The PDK used here is IHP SG13G2 with a modified .lib file: the timing, capacitance and power values were changed, while the .lef, .gds and wire RC files are unchanged. All results below are for the modified .lib, and differ from what the original PDK gives.

<file path="config.mk">
export PLATFORM = ihp-sg13g2
export DESIGN_NAME = fpu_dmem_sequencer
export DESIGN_NICKNAME = d
export VERILOG_FILES = /design/src/rtl/fpu_dmem_sequencer.sv
export SDC_FILE = /design/constraint.sdc
export NUM_CORES = 1
export LEC_CHECK = 0
export ABC_AREA = 1
export CAP_MARGIN = 15
export CELL_PAD_IN_SITES_DETAIL_PLACEMENT = 1
export CELL_PAD_IN_SITES_GLOBAL_PLACEMENT = 2
export CORE_MARGIN = 24
export CORE_UTILIZATION = 34
export DETAILED_ROUTE_END_ITERATION = 7
export DONT_BUFFER_PORTS = 1
export LIB_FILES = /design/modified/sg13g2_stdcell_typ_1p20V_25C.lib
export PLACE_DENSITY = 0.81
export SETUP_SLACK_MARGIN = 0.1
export SLEW_MARGIN = 30
export SYNTH_ARGS = -nofsm -noshare
export SYNTH_HDL_FRONTEND = slang
export SYNTH_SLANG_ARGS = --single-unit
</file>
<file path="constraint.sdc">
create_clock -name clk -period 0.8 [get_ports clk]
set_input_delay 0.04 -clock clk [delete_from_list [all_inputs] [get_ports clk]]
set_output_delay 0.04 -clock clk [all_outputs]
set_load 0.05 [all_outputs]
</file>
<file path="src/rtl/fpu_dmem_sequencer.sv">
// FP load/store sequencer: splits lwc1/swc1/ldc1/sdc1 into word accesses on the data memory.
// Define FPU_SEQ_ALIGN_CHECK_EN to reject misaligned addresses and odd double register pairs.
module fpu_dmem_sequencer #(
  parameter int ADDR_W = 7
) (
  input  logic              clk,
  input  logic              rst_n,
  input  logic              req_valid,
  output logic              req_ready,
  input  logic [1:0]        req_op,
  input  logic [31:0]       req_base,
  input  logic [4:0]        req_ft,
  input  logic [31:0]       req_wdata0,
  input  logic [31:0]       req_wdata1,
  output logic              stall,
  output logic              done,
  output logic              err,
  output logic              CEN,
  output logic              WEN,
  output logic              OEN,
  output logic [ADDR_W-1:0] A,
  output logic [31:0]       Data2Mem,
  input  logic [31:0]       ReadDataMem,
  output logic              fpr_we,
  output logic [4:0]        fpr_waddr,
  output logic [31:0]       fpr_wdata
);

  typedef enum logic [2:0] {IDLE, ACC0, ACC1, RD0, RD1, ERR} state_t;

  localparam logic [1:0] OP_LWC1 = 2'b00;
  localparam logic [1:0] OP_SWC1 = 2'b01;
  localparam logic [1:0] OP_LDC1 = 2'b10;
  localparam logic [1:0] OP_SDC1 = 2'b11;

  state_t            state;
  logic [1:0]        op_q;
  logic [ADDR_W-1:0] addr_q;
  logic [4:0]        ft_q;
  logic [31:0]       wdata1_q;
  logic [ADDR_W-1:0] req_addr;
  logic              req_err;
  logic              unused_bits;

  assign req_addr    = req_base[ADDR_W+1:2];
  assign unused_bits = ^{req_base[31:ADDR_W+2], req_base[1:0]};

`ifdef FPU_SEQ_ALIGN_CHECK_EN
  assign req_err = req_op[1] ? ((req_base[2:0] != 3'b000) || req_ft[0])
                             : (req_base[1:0] != 2'b00);
`else
  assign req_err = 1'b0;
  assign err     = 1'b0;
`endif

  assign req_ready = (state == IDLE);
  assign stall     = (state == IDLE) ? req_valid : !done;
  assign fpr_wdata = fpr_we ? ReadDataMem : 32'h0;

  // Outputs are registered alongside the state, so each branch sets what the next state drives.
  always_ff @(posedge clk) begin
    if (!rst_n) begin
      state     <= IDLE;
      op_q      <= OP_LWC1;
      addr_q    <= '0;
      ft_q      <= '0;
      wdata1_q  <= '0;
      CEN       <= 1'b1;
      WEN       <= 1'b1;
      OEN       <= 1'b1;
      A         <= '0;
      Data2Mem  <= '0;
      done      <= 1'b0;
      fpr_we    <= 1'b0;
      fpr_waddr <= '0;
`ifdef FPU_SEQ_ALIGN_CHECK_EN
      err       <= 1'b0;
`endif
    end else begin
      CEN       <= 1'b1;
      WEN       <= 1'b1;
      OEN       <= 1'b1;
      A         <= '0;
      Data2Mem  <= '0;
      done      <= 1'b0;
      fpr_we    <= 1'b0;
      fpr_waddr <= '0;
`ifdef FPU_SEQ_ALIGN_CHECK_EN
      err       <= 1'b0;
`endif
      case (state)
        IDLE: begin
          if (req_valid) begin
            if (req_err) begin
              state <= ERR;
              done  <= 1'b1;
`ifdef FPU_SEQ_ALIGN_CHECK_EN
              err   <= 1'b1;
`endif
            end else begin
              state    <= ACC0;
              op_q     <= req_op;
              addr_q   <= req_addr;
              ft_q     <= req_op[1] ? {req_ft[4:1], 1'b0} : req_ft;
              wdata1_q <= req_wdata1;
              CEN      <= 1'b0;
              A        <= req_addr;
              if (req_op[0]) begin
                WEN      <= 1'b0;
                Data2Mem <= req_wdata0;
              end else begin
                OEN <= 1'b0;
              end
              done <= (req_op == OP_SWC1);
            end
          end
        end
        ACC0: begin
          case (op_q)
            OP_LWC1: begin
              state     <= RD0;
              fpr_we    <= 1'b1;
              fpr_waddr <= ft_q;
              done      <= 1'b1;
            end
            // The word-0 read data returns during ACC1, overlapping the word-1 read.
            OP_LDC1: begin
              state     <= ACC1;
              CEN       <= 1'b0;
              OEN       <= 1'b0;
              A         <= addr_q + 1'b1;
              fpr_we    <= 1'b1;
              fpr_waddr <= ft_q;
            end
            OP_SDC1: begin
              state    <= ACC1;
              CEN      <= 1'b0;
              WEN      <= 1'b0;
              A        <= addr_q + 1'b1;
              Data2Mem <= wdata1_q;
              done     <= 1'b1;
            end
            default: state <= IDLE;
          endcase
        end
        ACC1: begin
          if (op_q == OP_LDC1) begin
            state     <= RD1;
            fpr_we    <= 1'b1;
            fpr_waddr <= {ft_q[4:1], 1'b1};
            done      <= 1'b1;
          end else begin
            state <= IDLE;
          end
        end
        default: state <= IDLE;
      endcase
    end
  end

endmodule

</file>
<file path="ihp-sg13g2_excerpts/config.mk">
# From ihp-sg13g2/config.mk (excerpt)
# The design's config.mk overrides what is set with ?=.
export DONT_USE_CELLS += \
sg13g2_lgcp_1 \
sg13g2_sighold \
sg13g2_slgcp_1 \
sg13g2_dfrbp_2
export IO_PLACER_V ?= Metal2
export IO_PLACER_H ?= Metal3
export CORE_MARGIN ?= 17.5
export PLACE_DENSITY ?= 0.65
export MIN_ROUTING_LAYER    ?= Metal2
export MAX_ROUTING_LAYER    ?= Metal5
</file>
<file path="ihp-sg13g2_excerpts/tech.lef">
# From ihp-sg13g2/lef/sg13g2_tech.lef (excerpt)
LAYER Metal1
  TYPE ROUTING ;
  DIRECTION HORIZONTAL ;
  PITCH 0.42 ;
  WIDTH 0.16 ;
END Metal1
LAYER Metal2
  TYPE ROUTING ;
  DIRECTION VERTICAL ;
  PITCH 0.48 ;
  WIDTH 0.20 ;
END Metal2
LAYER Metal3
  TYPE ROUTING ;
  DIRECTION HORIZONTAL ;
  PITCH 0.42 ;
  WIDTH 0.20 ;
END Metal3
LAYER Metal4
  TYPE ROUTING ;
  DIRECTION VERTICAL ;
  PITCH 0.48 ;
  WIDTH 0.20 ;
END Metal4
LAYER Metal5
  TYPE ROUTING ;
  DIRECTION HORIZONTAL ;
  PITCH 0.42 ;
  WIDTH 0.20 ;
END Metal5
# From ihp-sg13g2/lef/sg13g2_stdcell.lef (excerpt)
SITE CoreSite
  CLASS CORE ;
  SIZE 0.48 BY 3.78 ;
END CoreSite
</file>
<file path="ihp-sg13g2_excerpts/setRC.tcl">
# From ihp-sg13g2/setRC.tcl (excerpt)
# Resistance in kohm and capacitance in pF, per um of wire. Final timing uses extracted values instead.
set_layer_rc -layer Metal2 -resistance 2.53519E-03 -capacitance 1.69121E-04
set_layer_rc -layer Metal3 -resistance 1.54329E-03 -capacitance 1.82832E-04
set_layer_rc -layer Metal4 -resistance 6.31424E-04 -capacitance 1.66454E-04
set_layer_rc -layer Metal5 -resistance 6.84051E-04 -capacitance 8.57431E-05
set_wire_rc -signal -resistance 2.07259E-03 -capacitance 1.73072E-04
set_wire_rc -clock -resistance 2.48603E-03 -capacitance 1.44812E-04
</file>
<file path="ihp-sg13g2_excerpts/modified/cells.lib">
/* Modified .lib (not the original IHP SG13G2 values) */
/* Excerpt of the modified library that the flow read. Cells: for some kinds of gate, the type with
   the most total area after synthesis of run 1. Some cells of the worst setup path after synthesis
   of run 1 are included. Some of that path's arcs have their delay table, with only the index
   points near the path's slews and loads. Further tables are examples, with their first few index
   points only. Everything else is left out. */
/* /design/modified/sg13g2_stdcell_typ_1p20V_25C.lib (modified) */
library (sg13g2_stdcell_typ_1p20V_25C) {
  delay_model : table_lookup;
  capacitive_load_unit (1,pf);
  leakage_power_unit : "1pW";
  time_unit : "1ns";
  voltage_unit : "1V";
  nom_voltage : 1.2;
  power_lut_template (POWER_7x7ds1) {
    variable_1 : input_transition_time;
    variable_2 : total_output_net_capacitance;
  }
  lu_table_template (TIMING_DELAY_7x7ds1) {
    variable_1 : input_net_transition;
    variable_2 : total_output_net_capacitance;
  }
  power_lut_template (passive_POWER_7x1ds1) {
    variable_1 : input_transition_time;
  }
  cell (sg13g2_a21oi_1) {
    area : 9.072;
    pin (Y) {
      direction : "output";
      function : "!((A1*A2)+B1)";
      timing () {
        related_pin : "A2";
        timing_sense : negative_unate;
        timing_type : combinational;
        cell_rise (TIMING_DELAY_7x7ds1) {
          index_1 ("0.0186, 0.0966, 0.174");
          index_2 ("0.001, 0.0234");
          values ( \
            "0.0335168, 0.113735", \
            "0.0507059, 0.133979", \
            "0.061083, 0.15096" \
          );
        }
      }
    }
    pin (A1) {
      direction : "input";
      capacitance : 0.00310434;
    }
    pin (A2) {
      direction : "input";
      capacitance : 0.00314097;
    }
    pin (B1) {
      direction : "input";
      capacitance : 0.00296464;
    }
  }
  cell (sg13g2_a22oi_1) {
    area : 10.8486;
    cell_leakage_power : 204.132;
    pin (Y) {
      direction : "output";
      function : "!((A1*A2)+(B1*B2))";
      internal_power () {
        related_pin : "B2";
        rise_power (POWER_7x7ds1) {
          index_1 ("0.0186, 0.0966");
          index_2 ("0.001, 0.0234");
          values ( \
            "0.00222541, 0.00243555", \
            "0.00199767, 0.00224109" \
          );
        }
      }
    }
    pin (A1) {
      direction : "input";
      capacitance : 0.00319672;
    }
    pin (A2) {
      direction : "input";
      capacitance : 0.00318856;
    }
    pin (B1) {
      direction : "input";
      capacitance : 0.00312901;
    }
    pin (B2) {
      direction : "input";
      capacitance : 0.00310585;
    }
  }
  cell (sg13g2_buf_1) {
    area : 7.2576;
    cell_leakage_power : 143.412;
    pin (X) {
      direction : "output";
      function : "A";
    }
    pin (A) {
      direction : "input";
      capacitance : 0.00239919;
    }
  }
  cell (sg13g2_buf_2) {
    area : 9.072;
    pin (X) {
      direction : "output";
      function : "A";
      timing () {
        related_pin : "A";
        timing_sense : positive_unate;
        timing_type : combinational;
        cell_rise (TIMING_DELAY_7x7ds1) {
          index_1 ("0.0186, 0.0966");
          index_2 ("0.001, 0.0468, 0.078");
          values ( \
            "0.058311, 0.13125, 0.176766", \
            "0.0972487, 0.171312, 0.216778" \
          );
        }
      }
    }
    pin (A) {
      direction : "input";
      capacitance : 0.00277642;
    }
  }
  cell (sg13g2_dfrbpq_1) {
    area : 48.9888;
    cell_leakage_power : 719.828;
    pin (Q) {
      direction : "output";
      function : "IQ";
      timing () {
        related_pin : "CLK";
        timing_sense : non_unate;
        timing_type : rising_edge;
        cell_fall (TIMING_DELAY_7x7ds1) {
          index_1 ("0.0186, 0.0966");
          index_2 ("0.001, 0.0234, 0.039");
          values ( \
            "0.0941138, 0.127562, 0.148676", \
            "0.117055, 0.15058, 0.171778" \
          );
        }
      }
    }
    pin (CLK) {
      direction : "input";
      capacitance : 0.0026312;
      internal_power () {
        rise_power (passive_POWER_7x1ds1) {
          index_1 ("0.0186, 0.0966, 0.174");
          values ( \
            "0.0115991, 0.0111935, 0.0112212" \
          );
        }
      }
    }
    pin (D) {
      direction : "input";
      capacitance : 0.00134864;
    }
    pin (RESET_B) {
      direction : "input";
      capacitance : 0.00483233;
    }
    ff (IQ,IQN) {
      clear : "RESET_B'";
      clocked_on : "CLK";
      next_state : "D";
    }
  }
  cell (sg13g2_inv_1) {
    area : 5.4432;
    cell_leakage_power : 90.0946;
    pin (Y) {
      direction : "output";
      function : "!(A)";
    }
    pin (A) {
      direction : "input";
      capacitance : 0.00278143;
    }
  }
  cell (sg13g2_inv_2) {
    area : 7.2576;
    pin (Y) {
      direction : "output";
      function : "!(A)";
      timing () {
        related_pin : "A";
        timing_sense : negative_unate;
        timing_type : combinational;
        cell_fall (TIMING_DELAY_7x7ds1) {
          index_1 ("0.174, 0.3294");
          index_2 ("0.001, 0.0468");
          values ( \
            "0.0416733, 0.146654", \
            "0.0523148, 0.19582" \
          );
        }
      }
    }
    pin (A) {
      direction : "input";
      capacitance : 0.00550463;
    }
  }
  cell (sg13g2_nand2_1) {
    area : 7.2576;
    cell_leakage_power : 108.057;
    pin (Y) {
      direction : "output";
      function : "!(A*B)";
      timing () {
        related_pin : "A";
        timing_sense : negative_unate;
        timing_type : combinational;
        cell_fall (TIMING_DELAY_7x7ds1) {
          index_1 ("0.0186, 0.0966");
          index_2 ("0.001, 0.0234, 0.039");
          values ( \
            "0.0313553, 0.129108, 0.195398", \
            "0.0550484, 0.172223, 0.239384" \
          );
        }
      }
    }
    pin (A) {
      direction : "input";
      capacitance : 0.00349198;
    }
    pin (B) {
      direction : "input";
      capacitance : 0.00360353;
    }
  }
  cell (sg13g2_nor2_1) {
    area : 7.2576;
    cell_leakage_power : 59.7049;
    pin (Y) {
      direction : "output";
      function : "!(A+B)";
      internal_power () {
        related_pin : "B";
        rise_power (POWER_7x7ds1) {
          index_1 ("0.0186, 0.0966");
          index_2 ("0.001, 0.0234");
          values ( \
            "0.00246908, 0.0029309", \
            "0.00237688, 0.00265092" \
          );
        }
      }
    }
    pin (A) {
      direction : "input";
      capacitance : 0.00291905;
    }
    pin (B) {
      direction : "input";
      capacitance : 0.0028023;
    }
  }
  cell (sg13g2_nor2_2) {
    area : 10.8864;
    pin (Y) {
      direction : "output";
      function : "!(A+B)";
      timing () {
        related_pin : "B";
        timing_sense : negative_unate;
        timing_type : combinational;
        cell_rise (TIMING_DELAY_7x7ds1) {
          index_1 ("0.0186, 0.0966, 0.174");
          index_2 ("0.0234, 0.039, 0.0648, 0.108");
          values ( \
            "0.0774674, 0.113081, 0.171414, 0.268776", \
            "0.103929, 0.140342, 0.199083, 0.296721", \
            "0.126058, 0.165692, 0.226051, 0.323985" \
          );
        }
      }
    }
    pin (A) {
      direction : "input";
      capacitance : 0.00557119;
    }
    pin (B) {
      direction : "input";
      capacitance : 0.00538015;
    }
  }
  cell (sg13g2_tiehi) {
    area : 7.2576;
    cell_leakage_power : 48.7755;
    pin (L_HI) {
      direction : "output";
      function : "1";
    }
  }
  cell (sg13g2_xnor2_1) {
    area : 14.5152;
    cell_leakage_power : 138.285;
    pin (Y) {
      direction : "output";
      function : "!(A^B)";
      timing () {
        related_pin : "A";
        timing_sense : non_unate;
        timing_type : combinational;
        cell_rise (TIMING_DELAY_7x7ds1) {
          index_1 ("0.0186, 0.0966, 0.174");
          index_2 ("0.001, 0.0234");
          values ( \
            "0.0467806, 0.160317", \
            "0.0704665, 0.187981", \
            "0.0851806, 0.211876" \
          );
        }
      }
    }
    pin (A) {
      direction : "input";
      capacitance : 0.00702724;
    }
    pin (B) {
      direction : "input";
      capacitance : 0.00636039;
    }
  }
}
</file>
(results with the modified .lib)
; ---- Word-level counts from Yosys, hierarchy flattened
; Cells that the tools add are included.
[classes]
add_sub_neg = 1
n_mux = 34
n_reduce_logical = 7
eq_ne = 6
[op_table]
columns = op, count
row1 = $mux 32, 4
row2 = $pmux 32 s2, 1
row3 = $mux 1, 14
row4 = $mux 7, 2
row5 = $pmux 7 s2, 1
row6 = $mux 5, 2
row7 = $pmux 5 s2, 1
row8 = $pmux 3 s3, 1
row9 = $pmux 1 s2, 4
row10 = $add 7x1->7 const B, 1
row11 = $mux 3, 2
row12 = $reduce_or 2->1, 3
row13 = $eq 2x2->1 const B, 2
row14 = $pmux 2 s2, 1
row15 = $eq 3x1->1 const B, 1
row16 = $eq 3x2->1 const B, 1
row17 = $logic_not 3->1, 1
row18 = $pmux 1 s3, 1
row19 = $eq 2x1->1 const B, 1
row20 = $logic_not 2->1, 1
row21 = $ne 2x2->1 const B, 1
row22 = $reduce_and 2->1, 1
row23 = $logic_not 1->1, 1
[totals]
regBits = 98
elab_cells = 61
out_inout_bits = 84
inputBits = 138

; ---- Depth between registers and ports, before layout
; Gate-level depths: netlist of run 1.
[logic_depth]
ltp_word = 4
depth_mapped = 10
ltp_nobuf = 9

; ---- Least setup slack after synthesis of run 1
; OpenSTA, ideal clock, no wires.
[synth_path]
kind = register to register
startpoint = register state[1]
endpoint = register addr_q[0]
t_arrival_ns = 0.841
setup_ns = 0.073
path_buffers = 2
slack_ns = -0.114
synth_period_minus_slack_ns = 0.914
path_stages_with_launch = 10
t_required_ns = 0.727
cell_sequence = dfrbpq_1 nor2_2 inv_1 nor2_2 inv_2 nor2b_2 buf_2 buf_2 nand2_1 a21oi_1
[synth_between]
elab_chain_cells = 2
[synth_rtl]
columns = element, line
row1 = from (decl), 36  ; state_t state;
row2 = from (signal assigned), 63  ; state <= IDLE;
row3 = from (signal assigned), 95  ; state <= ERR;
row4 = from (signal assigned), 101  ; state <= ACC0;
row5 = $logic_not 3->1, -
row6 = via req_ready, 9  ; output logic req_ready,
row7 = $reduce_and 2->1 (no line), -
row8 = to (signal assigned), 103  ; addr_q <= req_addr;
row9 = to (decl), 38  ; logic [ADDR_W-1:0] addr_q;
; The timed path passes the listed nets, and every way through them passes these cells.
; A chain may end at the register's enable or synchronous reset.

; ---- Worst setup path in the final report of run 1
[layout_path]
startpoint = register state[1]
endpoint = register Data2Mem[0]
[layout_between]
elab_chain_cells = 2
word_cells_on_any_way = 3
classes_between = eq/ne (1) / mux (1) / reduce/logical (1)
[layout_rtl]
columns = element, line
row1 = $eq 3x1->1 / $logic_not 3->1 (equally long branches), 91  ; case (state)
row2 = $pmux 32 s2 (*), 91
row3 = to (signal assigned), 110  ; Data2Mem <= req_wdata0;
row4 = to (signal assigned), 140  ; Data2Mem <= wdata1_q;
row5 = to (decl), 22  ; output logic [31:0] Data2Mem,
; Mark *: on every way between the ends. The rest lies on a longest branch, timed or not.

; ---- Use of the excerpt's cells after synthesis of run 1
[synth_cell_usage]
columns = lib_cell, count, total_area_um2
row1 = dfrbpq_1, 98, 4800.9
row2 = nor2_1, 135, 979.8
row3 = a22oi_1, 34, 368.9
row4 = a21oi_1, 25, 226.8
row5 = inv_1, 23, 125.2
row6 = buf_1, 17, 123.4
row7 = nand2_1, 13, 94.3
row8 = buf_2, 8, 72.6
row9 = nor2_2, 5, 54.4
row10 = inv_2, 3, 21.8
row11 = xnor2_1, 1, 14.5
row12 = tiehi, 1, 7.3
row13 = types not in the excerpt (9), 88, 854.6
row14 = all cells, 451, 7744.4

; ---- Slew, load and delay along the worst setup path after synthesis of run 1
; OpenSTA, ideal clock, no wires.
[synth_launch]
kind = register to register
launch_clock_arrival_ns = 0.0000
[synth_path_arcs]
columns = lib_cell, arc, edges, input_transition_ns, fanout, load_pF, arc_delay_ns
row1 = dfrbpq_1, CLK->Q, rise->fall, 0.0000, 2, 0.0091, 0.1007
row2 = nor2_2, A->Y, fall->rise, 0.0230, 2, 0.0064, 0.0443
row3 = inv_1, A->Y, rise->fall, 0.0348, 2, 0.0080, 0.0407
row4 = nor2_2, B->Y, fall->rise, 0.0325, 4, 0.0618, 0.1696
row5 = inv_2, A->Y, rise->fall, 0.2092, 3, 0.0111, 0.0692
row6 = nor2b_2, A->Y, fall->rise, 0.0511, 2, 0.0084, 0.0487
row7 = buf_2, A->X, rise->rise, 0.0453, 10, 0.0285, 0.1157
row8 = buf_2, A->X, rise->rise, 0.0719, 10, 0.0307, 0.1328
row9 = nand2_1, A->Y, rise->fall, 0.0768, 2, 0.0062, 0.0752
row10 = a21oi_1, A2->Y, fall->rise, 0.0594, 1, 0.0013, 0.0438
[synth_path_end]
t_arrival_ns = 0.8406
t_required_ns = 0.7270
slack_ns = -0.1136

(results with the modified .lib)
==> results of run 1 <==
## cells by family (layout without fill, tap and decap cells)
group,Yosys count,after routing,share of synthesized area
buffers and inverters,54,279,0.0534
AND/OR/NAND/NOR,236,236,0.244
other,2,99,0.00187
flip-flops,98,98,0.620
AO/OA/AOI/OAI,60,60,0.0788
XOR/XNOR,1,1,0.00187
## where the power goes
part / switching, µW / internal, µW / total (µW)
combinational: 1460 / 1360 / 2830
clock: 1570 / 2200 / 3770
sequential: 382 / 7520 / 7900
## cells in the mapped netlist
master    count  area (µm²)
a22oi_1      34         369
tiehi         1        7.26
buf_8         3        70.8
a21oi_1      25         227
buf_1        17         123
nor2b_2       1        12.7
inv_1        23         125
xnor2_1       1        14.5
a221oi_1      1        14.5
inv_2         3        21.8
dfrbpq_1     98        4800
nor2_2        5        54.4
nor4_1        1        10.9
nand3_1       1        9.07
nor3_1       40         363
nor2b_1      39         354
tielo         1        7.26
buf_2         8        72.6
nand3b_1      1        12.7
nor2_1      135         980
nand2_1      13        94.3
## registers in the layout, indices dropped and copies added (netlist names)
signal,flops
Data2Mem,32
fpr_we,1
wdata1_q,32
done,1
CEN,1
OEN,1
WEN,1
addr_q,7
A,7
state,3
op_q,2
ft_q,5
fpr_waddr,5
## through the flow
step,setup TNS [ns],power [µW],setup slack (ns),hold slack (ns)
after detailed placement,-5.63,9530,-0.215,0.115
after global routing,-28.47,15000,-0.290,0.0768
after global placement,-3.77,9460,-0.151,0.114
after CTS,-11.65,14300,-0.177,0.0606
final,-18.77,14500,-0.210,0.0952
after floorplan,-7.54,8880,-0.113,0.111
## metal layers
metal / vias to the layer above / global-route usage / part of all wire
Metal2: 1921 / 0.265 / 0.59
Metal3: 87 / 0.132 / 0.39
Metal1: 2091 / - / -
Metal4: 0 / 0 / 0.024
Metal5: - / 0 / 0
## final cells by class
cell class              count  share of cell area
tie cells                  99              0.0510
repair buffers            222               0.308
clock buffers              31              0.0623
flip-flops and latches     98               0.341
inverters                  26              0.0133
multi-input cells         297               0.224
## worst max path at each step
stage                     cells after the start                      end             startpoint  slack [ns]
final                                        11   Data2Mem[0]$_SDFF_PN0_  state[1]$_SDFFE_PN0P_       -0.21
after global routing                         11  Data2Mem[21]$_SDFF_PN0_  state[1]$_SDFFE_PN0P_       -0.29
after CTS                                     7            fpr_wdata[16]      fpr_we$_SDFF_PN0_       -0.18
after detailed placement                      7            fpr_wdata[16]      fpr_we$_SDFF_PN0_       -0.22
after global placement                        7            fpr_wdata[14]      fpr_we$_SDFF_PN0_       -0.15
after floorplan                              10  Data2Mem[17]$_SDFF_PN0_  state[1]$_SDFFE_PN0P_       -0.11
## critical path: cells and delay by family, from the launching register on
family,cells,cell delay (ns)
simple gates,5,0.39
compound gates,1,0.04
flops,1,0.11
buf+inv,5,0.38
## what timing repair did
action	CTS	global route
gates resized for setup	196	54
hold endpoints to repair	89	0
setup endpoints to repair	130	133
hold buffers	80	0
setup buffers	30	7
pin swaps	24	15
gates cloned	0	0
==> impl_metrics.csv, run 1 <==
group,metric,value,unit
synthesis,synthCells,451,
pwr,peakVddDrop,0.0105,V
run_status,outcome,"finished with violations",
cts,clk_latency,0.33,ns
placed_design,placed_cells,626,
placed_design,placed_cell_area,9890,µm²
synthesis,yosysWarnings,1,
cells_and_area,multi_input_area,3160,µm²
sta,worst_slack,-0.210,ns
worst_hold_path,hold_start,"req_valid",
pwr,powerDensity,1030,nW/µm²
cts,cts_root_buffer,"buf_8",
cts,path_clk_slew,0.03,ns
floorplan,core,22200,µm²
placed_design,portBuffers,0,
worst_setup_path,r2r_end,"Data2Mem[0]$_SDFF_PN0_",
floorplan,fp.dieW,199,µm
sta,drv_slew,0,
worst_setup_path,reg2reg_depth,11,
cells_and_area,final_common_cell,"tiehi",
cts,cts_buffers,17,
detailed_routing,ant_nets,0,
cells_and_area,most-common-layout-cells,"tiehi (98), dfrbpq_1 (95), dlygate4sd3_1 (80)",
detailed_routing,vias_per_cell,5.30,
floorplan,num_rows,39,
sta,period_needed,1.01,ns
run_status,violations,"max-fanout violations, negative setup slack",
worst_hold_path,hold_depth,5,
worst_hold_path,hold_class,"primary input to register",
pwr,total_leakage_power,0.597,µW
sta,clock_skew,0.0164,ns
worst_setup_path,worstPathMaxFanout,6,
worst_setup_path,cp_slowest_cell,"buf_8",
sta,rsz0062_at_grt,"yes",
worst_setup_path,required,1.05,ns
synthesis,ys_types,21,
synthesis,syn_area,7750,µm²
flow_run,cap_viol_max_count,0,
floorplan,io_pins,222,
detailed_routing,dr_total_vias,4099,
cts,tritoncts,"done",
cells_and_area,seqCellArea,4810,µm²
cts,clk_path_buf_depth,2,
sta,fmax,990,MHz
cells_and_area,drive_gt1_frac,0.401,
floorplan,die_area,39600,µm²
global_route,grt_pass1_vias,4516,
detailed_routing,wl,28400,µm
worst_setup_path,reg2reg_slack,-0.21,ns
sta,hold_violations,0,
placed_design,gp_congestion,0.673,
worst_hold_path,hold_end,"ft_q[4]$_SDFFE_PN0P_",
sta,max_slew.worst_pin.slew,0.219,ns
worst_setup_path,endpoint_kind,"register",
global_route,antenna_found_initial,0,
cells_and_area,final_area,14100,µm²
floorplan,tap_cells,0,
synthesis,ys_seq_area_frac,0.620,
cells_and_area,fillers,1268,
global_route,gr-total-overflow,0,
detailed_routing,wl_metal3,11100,µm
global_route,grt_max_degree,17,
cells_and_area,num-nets-final,899,
detailed_routing,route.metal4.wl,696,µm
sta,finalSetupViolCount,124,
detailed_routing,drtPass1Iterations,4,
worst_setup_path,slowest_delay,0.12,ns
global_route,grt_first_pass_wirelength,40100,µm
cells_and_area,instances_no_fill,773,
cells_and_area,final_core_utilization,0.634,
sta,maxSlewHeadroom,0.913,
worst_setup_path,worstPathCellList,"nor2_2 -> inv_2 -> nor2_2 -> inv_4 -> nor2b_2 -> inv_4 -> nor2_2 -> buf_8 -> buf_8 -> a22oi_1 -> nor2_2",
cells_and_area,areaGrowthSynthToFinish,81.7,%
placed_design,hpwl,18400,µm
detailed_routing,metal2_length,16700,µm
floorplan,die_y,199,µm
detailed_routing,drt_iter0_markers,234,
worst_setup_path,worstSetupPathType,"register to register",
synthesis,syn_area_per_cell,17.2,µm²
worst_setup_path,cp.arrival,1.26,ns
cts,clock_sinks,98,
worst_setup_path,rr_startpoint,"state[1]$_SDFFE_PN0P_",
detailed_routing,drc_errors,0,
cells_and_area,antenna_cells,0,
worst_setup_path,critPathLaunchType,"register",
synthesis,synth-seq-cells,98,
sta,drv_fanout,1,
floorplan,initial_core_util,0.349,
detailed_routing,wire_per_inst,36.8,µm
cts,htreeDepth,4,
global_route,grt_usage,0.0955,
worst_setup_path,cpMostUsedCell,"nor2_2",
sta,fin_crit_sh,1.26,
Power figures use the tool's default switching activity.
==> inputs of run 2 (changes only) <==
--- a/config.mk
+++ b/config.mk
@@ -15,6 +15,7 @@
 export DONT_BUFFER_PORTS = 1
 export LIB_FILES = /design/modified/sg13g2_stdcell_typ_1p20V_25C.lib
 export PLACE_DENSITY = 0.81
+export RECOVER_POWER = 100
 export SETUP_SLACK_MARGIN = 0.1
 export SLEW_MARGIN = 30
 export SYNTH_ARGS = -nofsm -noshare
(results with the modified .lib)
==> impl_metrics.csv, run 2 (synthesis results as in run 1) <==
group,metric,value,unit
sta,fin_crit_sh,1.26,
detailed_routing,wl,28400,µm
worst_setup_path,reg2reg_slack,-0.21,ns
sta,fmax,990,MHz
floorplan,fp.dieW,199,µm
cts,clk_latency,0.33,ns
cells_and_area,antenna_cells,0,
sta,whs,0.0951,ns
pwr,powerDensity,1030,nW/µm²
floorplan,num_rows,39,
cells_and_area,final_common_cell,"tiehi",
sta,rsz0062_at_grt,"yes",
detailed_routing,wl_metal3,11100,µm
placed_design,portBuffers,0,
floorplan,io_pins,222,
cells_and_area,reg_top3,"Data2Mem x32, wdata1_q x32",
global_route,grt_pass1_vias,4516,
cells_and_area,areaGrowthSynthToFinish,81.7,%
placed_design,hpwl,18400,µm
run_status,outcome,"finished with violations",
sta,maxSlewHeadroom,0.913,
detailed_routing,metal2_length,16700,µm
worst_setup_path,required,1.05,ns
sta,max_slew.worst_pin.slew,0.219,ns
global_route,antenna_found_initial,0,
global_route,gr-total-overflow,0,
run_status,violations,"max-fanout violations, negative setup slack",
sta,finalSetupViolCount,128,
cells_and_area,most-common-layout-cells,"tiehi (98), dfrbpq_1 (95), dlygate4sd3_1 (80)",
detailed_routing,drtPass1Iterations,4,
flow_run,cap_viol_max_count,0,
cts,path_clk_slew,0.03,ns
sta,period_needed,1.01,ns
pwr,peakVddDrop,0.0105,V
global_route,grt_max_degree,17,
cells_and_area,fillers,1266,
cells_and_area,final_area,14100,µm²
detailed_routing,vias_per_cell,5.31,
floorplan,initial_core_util,0.349,
cells_and_area,drive_gt1_frac,0.398,
detailed_routing,route.metal4.wl,713,µm
global_route,grt_usage,0.0955,
detailed_routing,wire_per_inst,36.8,µm
sta,worst_slack,-0.210,ns
floorplan,core,22200,µm²
worst_setup_path,critPathLaunchType,"register",
detailed_routing,highest_layer,"Metal4",
cts,tritoncts,"done",
cts,clk_path_buf_depth,2,
pwr,finalPower,14500,µW
worst_setup_path,worstPathMaxFanout,6,
worst_setup_path,worstSetupPathType,"register to register",
cts,clock_sinks,98,
sta,hold_violations,0,
sta,drv_slew,0,
placed_design,gp_congestion,0.673,
detailed_routing,ant_nets,0,
worst_setup_path,endpoint_kind,"register",
placed_design,placed_cell_area,9890,µm²
floorplan,die_y,199,µm
detailed_routing,drc_errors,0,
worst_setup_path,cp.arrival,1.26,ns
worst_hold_path,hold_class,"primary input to register",
global_route,grt_first_pass_wirelength,40100,µm
floorplan,die_area,39600,µm²
sta,drv_fanout,1,
detailed_routing,dr_total_vias,4101,
cts,htreeDepth,4,
detailed_routing,drt_iter0_markers,233,
cts,cts_root_buffer,"buf_8",
sta,clock_skew,0.0165,ns
cells_and_area,num-nets-final,899,
cts,cts_buffers,17,
pwr,total_leakage_power,0.598,µW
floorplan,tap_cells,0,
[run 2: changes by cell type in the layout (fill, tap and decap cells not counted)]
cell	before	now
buf_2	32	30
buf_1	30	32
[run 2: through the flow]
stage	setup slack [ns]	utilization	cells	TNS [ns]
CTS	-0.177	0.618	767	-11.65
global route	-0.290	0.633	773	-28.56
finish	-0.210	0.633	773	-18.79
detailed placement	-0.215	0.445	626	-5.63
global placement	-0.151	0.445	626	-3.77
floorplan	-0.113	-	548	-7.54
[run 2: timing repair]
action | CTS | global route
endpoints found under the hold margin | 89 | 0
gates resized for setup | 196 | 54
pin swaps | 24 | 15
cloned | 0 | 0
setup buffers | 30 | 7
endpoints found under the setup margin | 130 | 133
hold buffers | 80 | 0
[run 2: layer usage]
layer | global-route usage | vias to the layer above
Metal5 | 0 | -
Metal4 | 0 | 0
Metal3 | 0.132 | 87
Metal2 | 0.265 | 1923
Metal1 | - | 2091
[run 2: final timing paths]
check / from / end / depth (start not counted)
min reg2reg: ft_q[4]$_SDFFE_PN0P_ / fpr_waddr[4]$_SDFF_PN0_ / 1
max reg2reg: state[1]$_SDFFE_PN0P_ / Data2Mem[0]$_SDFF_PN0_ / 11
max: state[1]$_SDFFE_PN0P_ / Data2Mem[0]$_SDFF_PN0_ / 11
min: req_valid / ft_q[4]$_SDFFE_PN0P_ / 5
[run 2: power breakdown]
part	internal, µW	switching, µW	total (µW)
registers	7520	382	7900
logic	1360	1460	2830
clock network	2200	1570	3770
[run 2: cell type report]
class | count | area, µm² | area share
clock buffer | 31 | 876 | 0.0623
inverter | 26 | 187 | 0.0133
multi-input combinational | 297 | 3160 | 0.224
sequential | 98 | 4810 | 0.342
tie | 99 | 719 | 0.0511
timing repair buffer | 222 | 4330 | 0.307
[run 2: worst max-delay path, stage by stage (launching register included)]
cell and delay (ns):
dfrbpq_2 0.11, nor2_2 0.08, inv_2 0.05, nor2_2 0.08
inv_4 0.05, nor2b_2 0.10, inv_4 0.07, nor2_2 0.07
buf_8 0.12, buf_8 0.09, a22oi_1 0.04, nor2_2 0.06
==> inputs of run 3 (changes only) <==
--- a/config.mk
+++ b/config.mk
@@ -10,11 +10,12 @@
 export CELL_PAD_IN_SITES_DETAIL_PLACEMENT = 1
 export CELL_PAD_IN_SITES_GLOBAL_PLACEMENT = 2
 export CORE_MARGIN = 24
-export CORE_UTILIZATION = 34
+export CORE_UTILIZATION = 35
+export CTS_BUF_LIST = sg13g2_buf_8
 export DETAILED_ROUTE_END_ITERATION = 7
 export DONT_BUFFER_PORTS = 1
 export LIB_FILES = /design/modified/sg13g2_stdcell_typ_1p20V_25C.lib
-export PLACE_DENSITY = 0.81
+export PLACE_DENSITY = 0.83
 export RECOVER_POWER = 100
 export SETUP_SLACK_MARGIN = 0.1
 export SLEW_MARGIN = 30
(results with the modified .lib)
==> impl_metrics.csv, run 3 (synthesis results as in run 1) <==
group,metric,value,unit
cells_and_area,most-common-layout-cells,"tiehi (98), dfrbpq_1 (97), nor2_1 (84)",
worst_setup_path,r2r_end,"Data2Mem[27]$_SDFF_PN0_",
global_route,antenna_found_initial,0,
worst_setup_path,rr_startpoint,"state[1]$_SDFFE_PN0P_",
placed_design,portBuffers,0,
sta,clock_skew,0.00551,ns
pwr,total_leakage_power,0.561,µW
worst_setup_path,worstSetupPathType,"register to register",
worst_setup_path,cp.arrival,1.12,ns
detailed_routing,metal2_length,15700,µm
floorplan,initial_core_util,0.364,
sta,maxSlewHeadroom,0.899,
cells_and_area,reg_top3,"Data2Mem x32, wdata1_q x32",
cells_and_area,drive_gt1_frac,0.329,
worst_setup_path,endpoint_kind,"register",
sta,drv_slew,0,
cts,cts_root_buffer,"buf_8",
global_route,gr-total-overflow,0,
floorplan,die_y,197,µm
global_route,grt_pass1_vias,4188,
sta,drv_fanout,1,
run_status,outcome,"finished with violations",
floorplan,tap_cells,0,
cts,tritoncts,"done",
cts,cts_buffers,17,
detailed_routing,ant_nets,0,
pwr,powerDensity,973,nW/µm²
sta,finalSetupViolCount,112,
worst_setup_path,critPathLaunchType,"register",
cts,path_clk_slew,0.04,ns
global_route,grt_usage,0.0879,
worst_setup_path,reg2reg_slack,-0.14,ns
cts,clock_sinks,98,
global_route,grt_first_pass_wirelength,36200,µm
worst_setup_path,required,0.98,ns
worst_hold_path,hold_depth,6,
global_route,grt_max_degree,17,
cts,clk_path_buf_depth,2,
worst_setup_path,worstPathMaxFanout,8,
floorplan,fp.dieW,197,µm
pwr,finalPower,12800,µW
detailed_routing,drtPass1Iterations,4,
placed_design,hpwl,18400,µm
detailed_routing,wire_per_inst,35.3,µm
cells_and_area,areaGrowthSynthToFinish,70.3,%
cts,htreeDepth,4,
detailed_routing,drt_iter0_markers,248,
worst_hold_path,hold_class,"primary input to register",
detailed_routing,drc_errors,0,
worst_hold_path,hold_end,"op_q[0]$_SDFFE_PN0P_",
cells_and_area,final_common_cell,"tiehi",
sta,max_slew.worst_pin.slew,0.253,ns
cells_and_area,antenna_cells,0,
sta,fmax,1060,MHz
placed_design,gp_congestion,0.663,
worst_hold_path,hold_start,"req_valid",
sta,period_needed,0.943,ns
detailed_routing,dr_total_vias,3996,
cells_and_area,num-nets-final,879,
floorplan,die_area,38700,µm²
cts,clk_latency,0.25,ns
floorplan,core,21300,µm²
pwr,peakVddDrop,0.00871,V
detailed_routing,wl_metal3,10500,µm
sta,fin_crit_sh,1.18,
sta,hold_violations,0,
detailed_routing,highest_layer,"Metal5",
floorplan,io_pins,222,
detailed_routing,route.metal4.wl,412,µm
detailed_routing,vias_per_cell,5.31,
sta,rsz0062_at_grt,"yes",
floorplan,num_rows,38,
run_status,violations,"max-fanout violations, negative setup slack",
flow_run,cap_viol_max_count,0,
worst_setup_path,reg2reg_depth,11,
detailed_routing,wl,26600,µm
sta,worst_slack,-0.143,ns
sta,finalSetupTns,-9.04,ns
==> run 3: cell count changes in the layout (fill, tap and decap cells not counted), sizes merged <==
cell and change:
inv +14, buf -34
==> run 3: how the worst max path moves through the flow <==
stage,cells past startpoint,startpoint,endpoint,slack [ns]
after floorplan,10,state[1]$_SDFFE_PN0P_,Data2Mem[17]$_SDFF_PN0_,-0.11
after global placement,10,state[1]$_SDFFE_PN0P_,Data2Mem[7]$_SDFF_PN0_,-0.08
after detailed placement,10,state[1]$_SDFFE_PN0P_,Data2Mem[21]$_SDFF_PN0_,-0.11
after CTS,10,state[1]$_SDFFE_PN0P_,Data2Mem[21]$_SDFF_PN0_,-0.09
after global routing,10,state[1]$_SDFFE_PN0P_,fpr_waddr[4]$_SDFF_PN0_,-0.23
final,11,state[1]$_SDFFE_PN0P_,Data2Mem[27]$_SDFF_PN0_,-0.14
==> run 3: through the flow <==
step	utilization	area (µm²)	hold slack (ns)	worst slack, ns	cells
after CTS	0.591	12600	0.0768	-0.0929	743
after floorplan	-	8570	0.111	-0.113	548
after global routing	0.619	13200	0.104	-0.228	753
after detailed placement	0.463	9860	0.115	-0.113	616
final	0.619	13200	0.116	-0.143	753
after global placement	0.463	9860	0.113	-0.0800	616
==> run 3: power by group <==
group,switching (µW),internal (µW)
sequential,383,7520
combinational,1340,1240
clock,1290,1060
total,3020,9810
==> run 3: final cells by class <==
type,count,area (µm²)
Fill cell,1298,8120
Sequential cell,98,4800
Timing Repair Buffer,202,4000
Multi-Input combinational cell,297,3020
Tie cell,99,719
Clock buffer,17,401
Inverter,26,169
Clock inverter,14,76.2
==> run 3: metal layers <==
| metal | up-vias | GRT usage |
|---|---|---|
| Metal5 | - | 0 |
| Metal4 | 2 | 0 |
| Metal3 | 52 | 0.122 |
| Metal2 | 1895 | 0.243 |
| Metal1 | 2047 | - |
==> run 3: worst max-delay path: stages, from the launching register on <==
cell      delay (ns)
dfrbpq_2        0.12
nor2_2          0.06
inv_2           0.05
nor2_2          0.07
inv_2           0.04
nor2b_2         0.08
inv_4           0.05
nor2_2          0.10
buf_2           0.13
buf_8           0.09
a22oi_1         0.03
nor2_1          0.05
==> run 3: what timing repair did <==
| action | 4_1_cts | 5_1_grt |
|---|---|---|
| hold endpoints to repair | 91 | 0 |
| endpoints found under the setup margin | 130 | 131 |
| gates cloned | 0 | 0 |
| pin swaps | 29 | 30 |
| setup buffers | 16 | 10 |
| gates resized for setup | 110 | 84 |
| hold buffers | 80 | 0 |
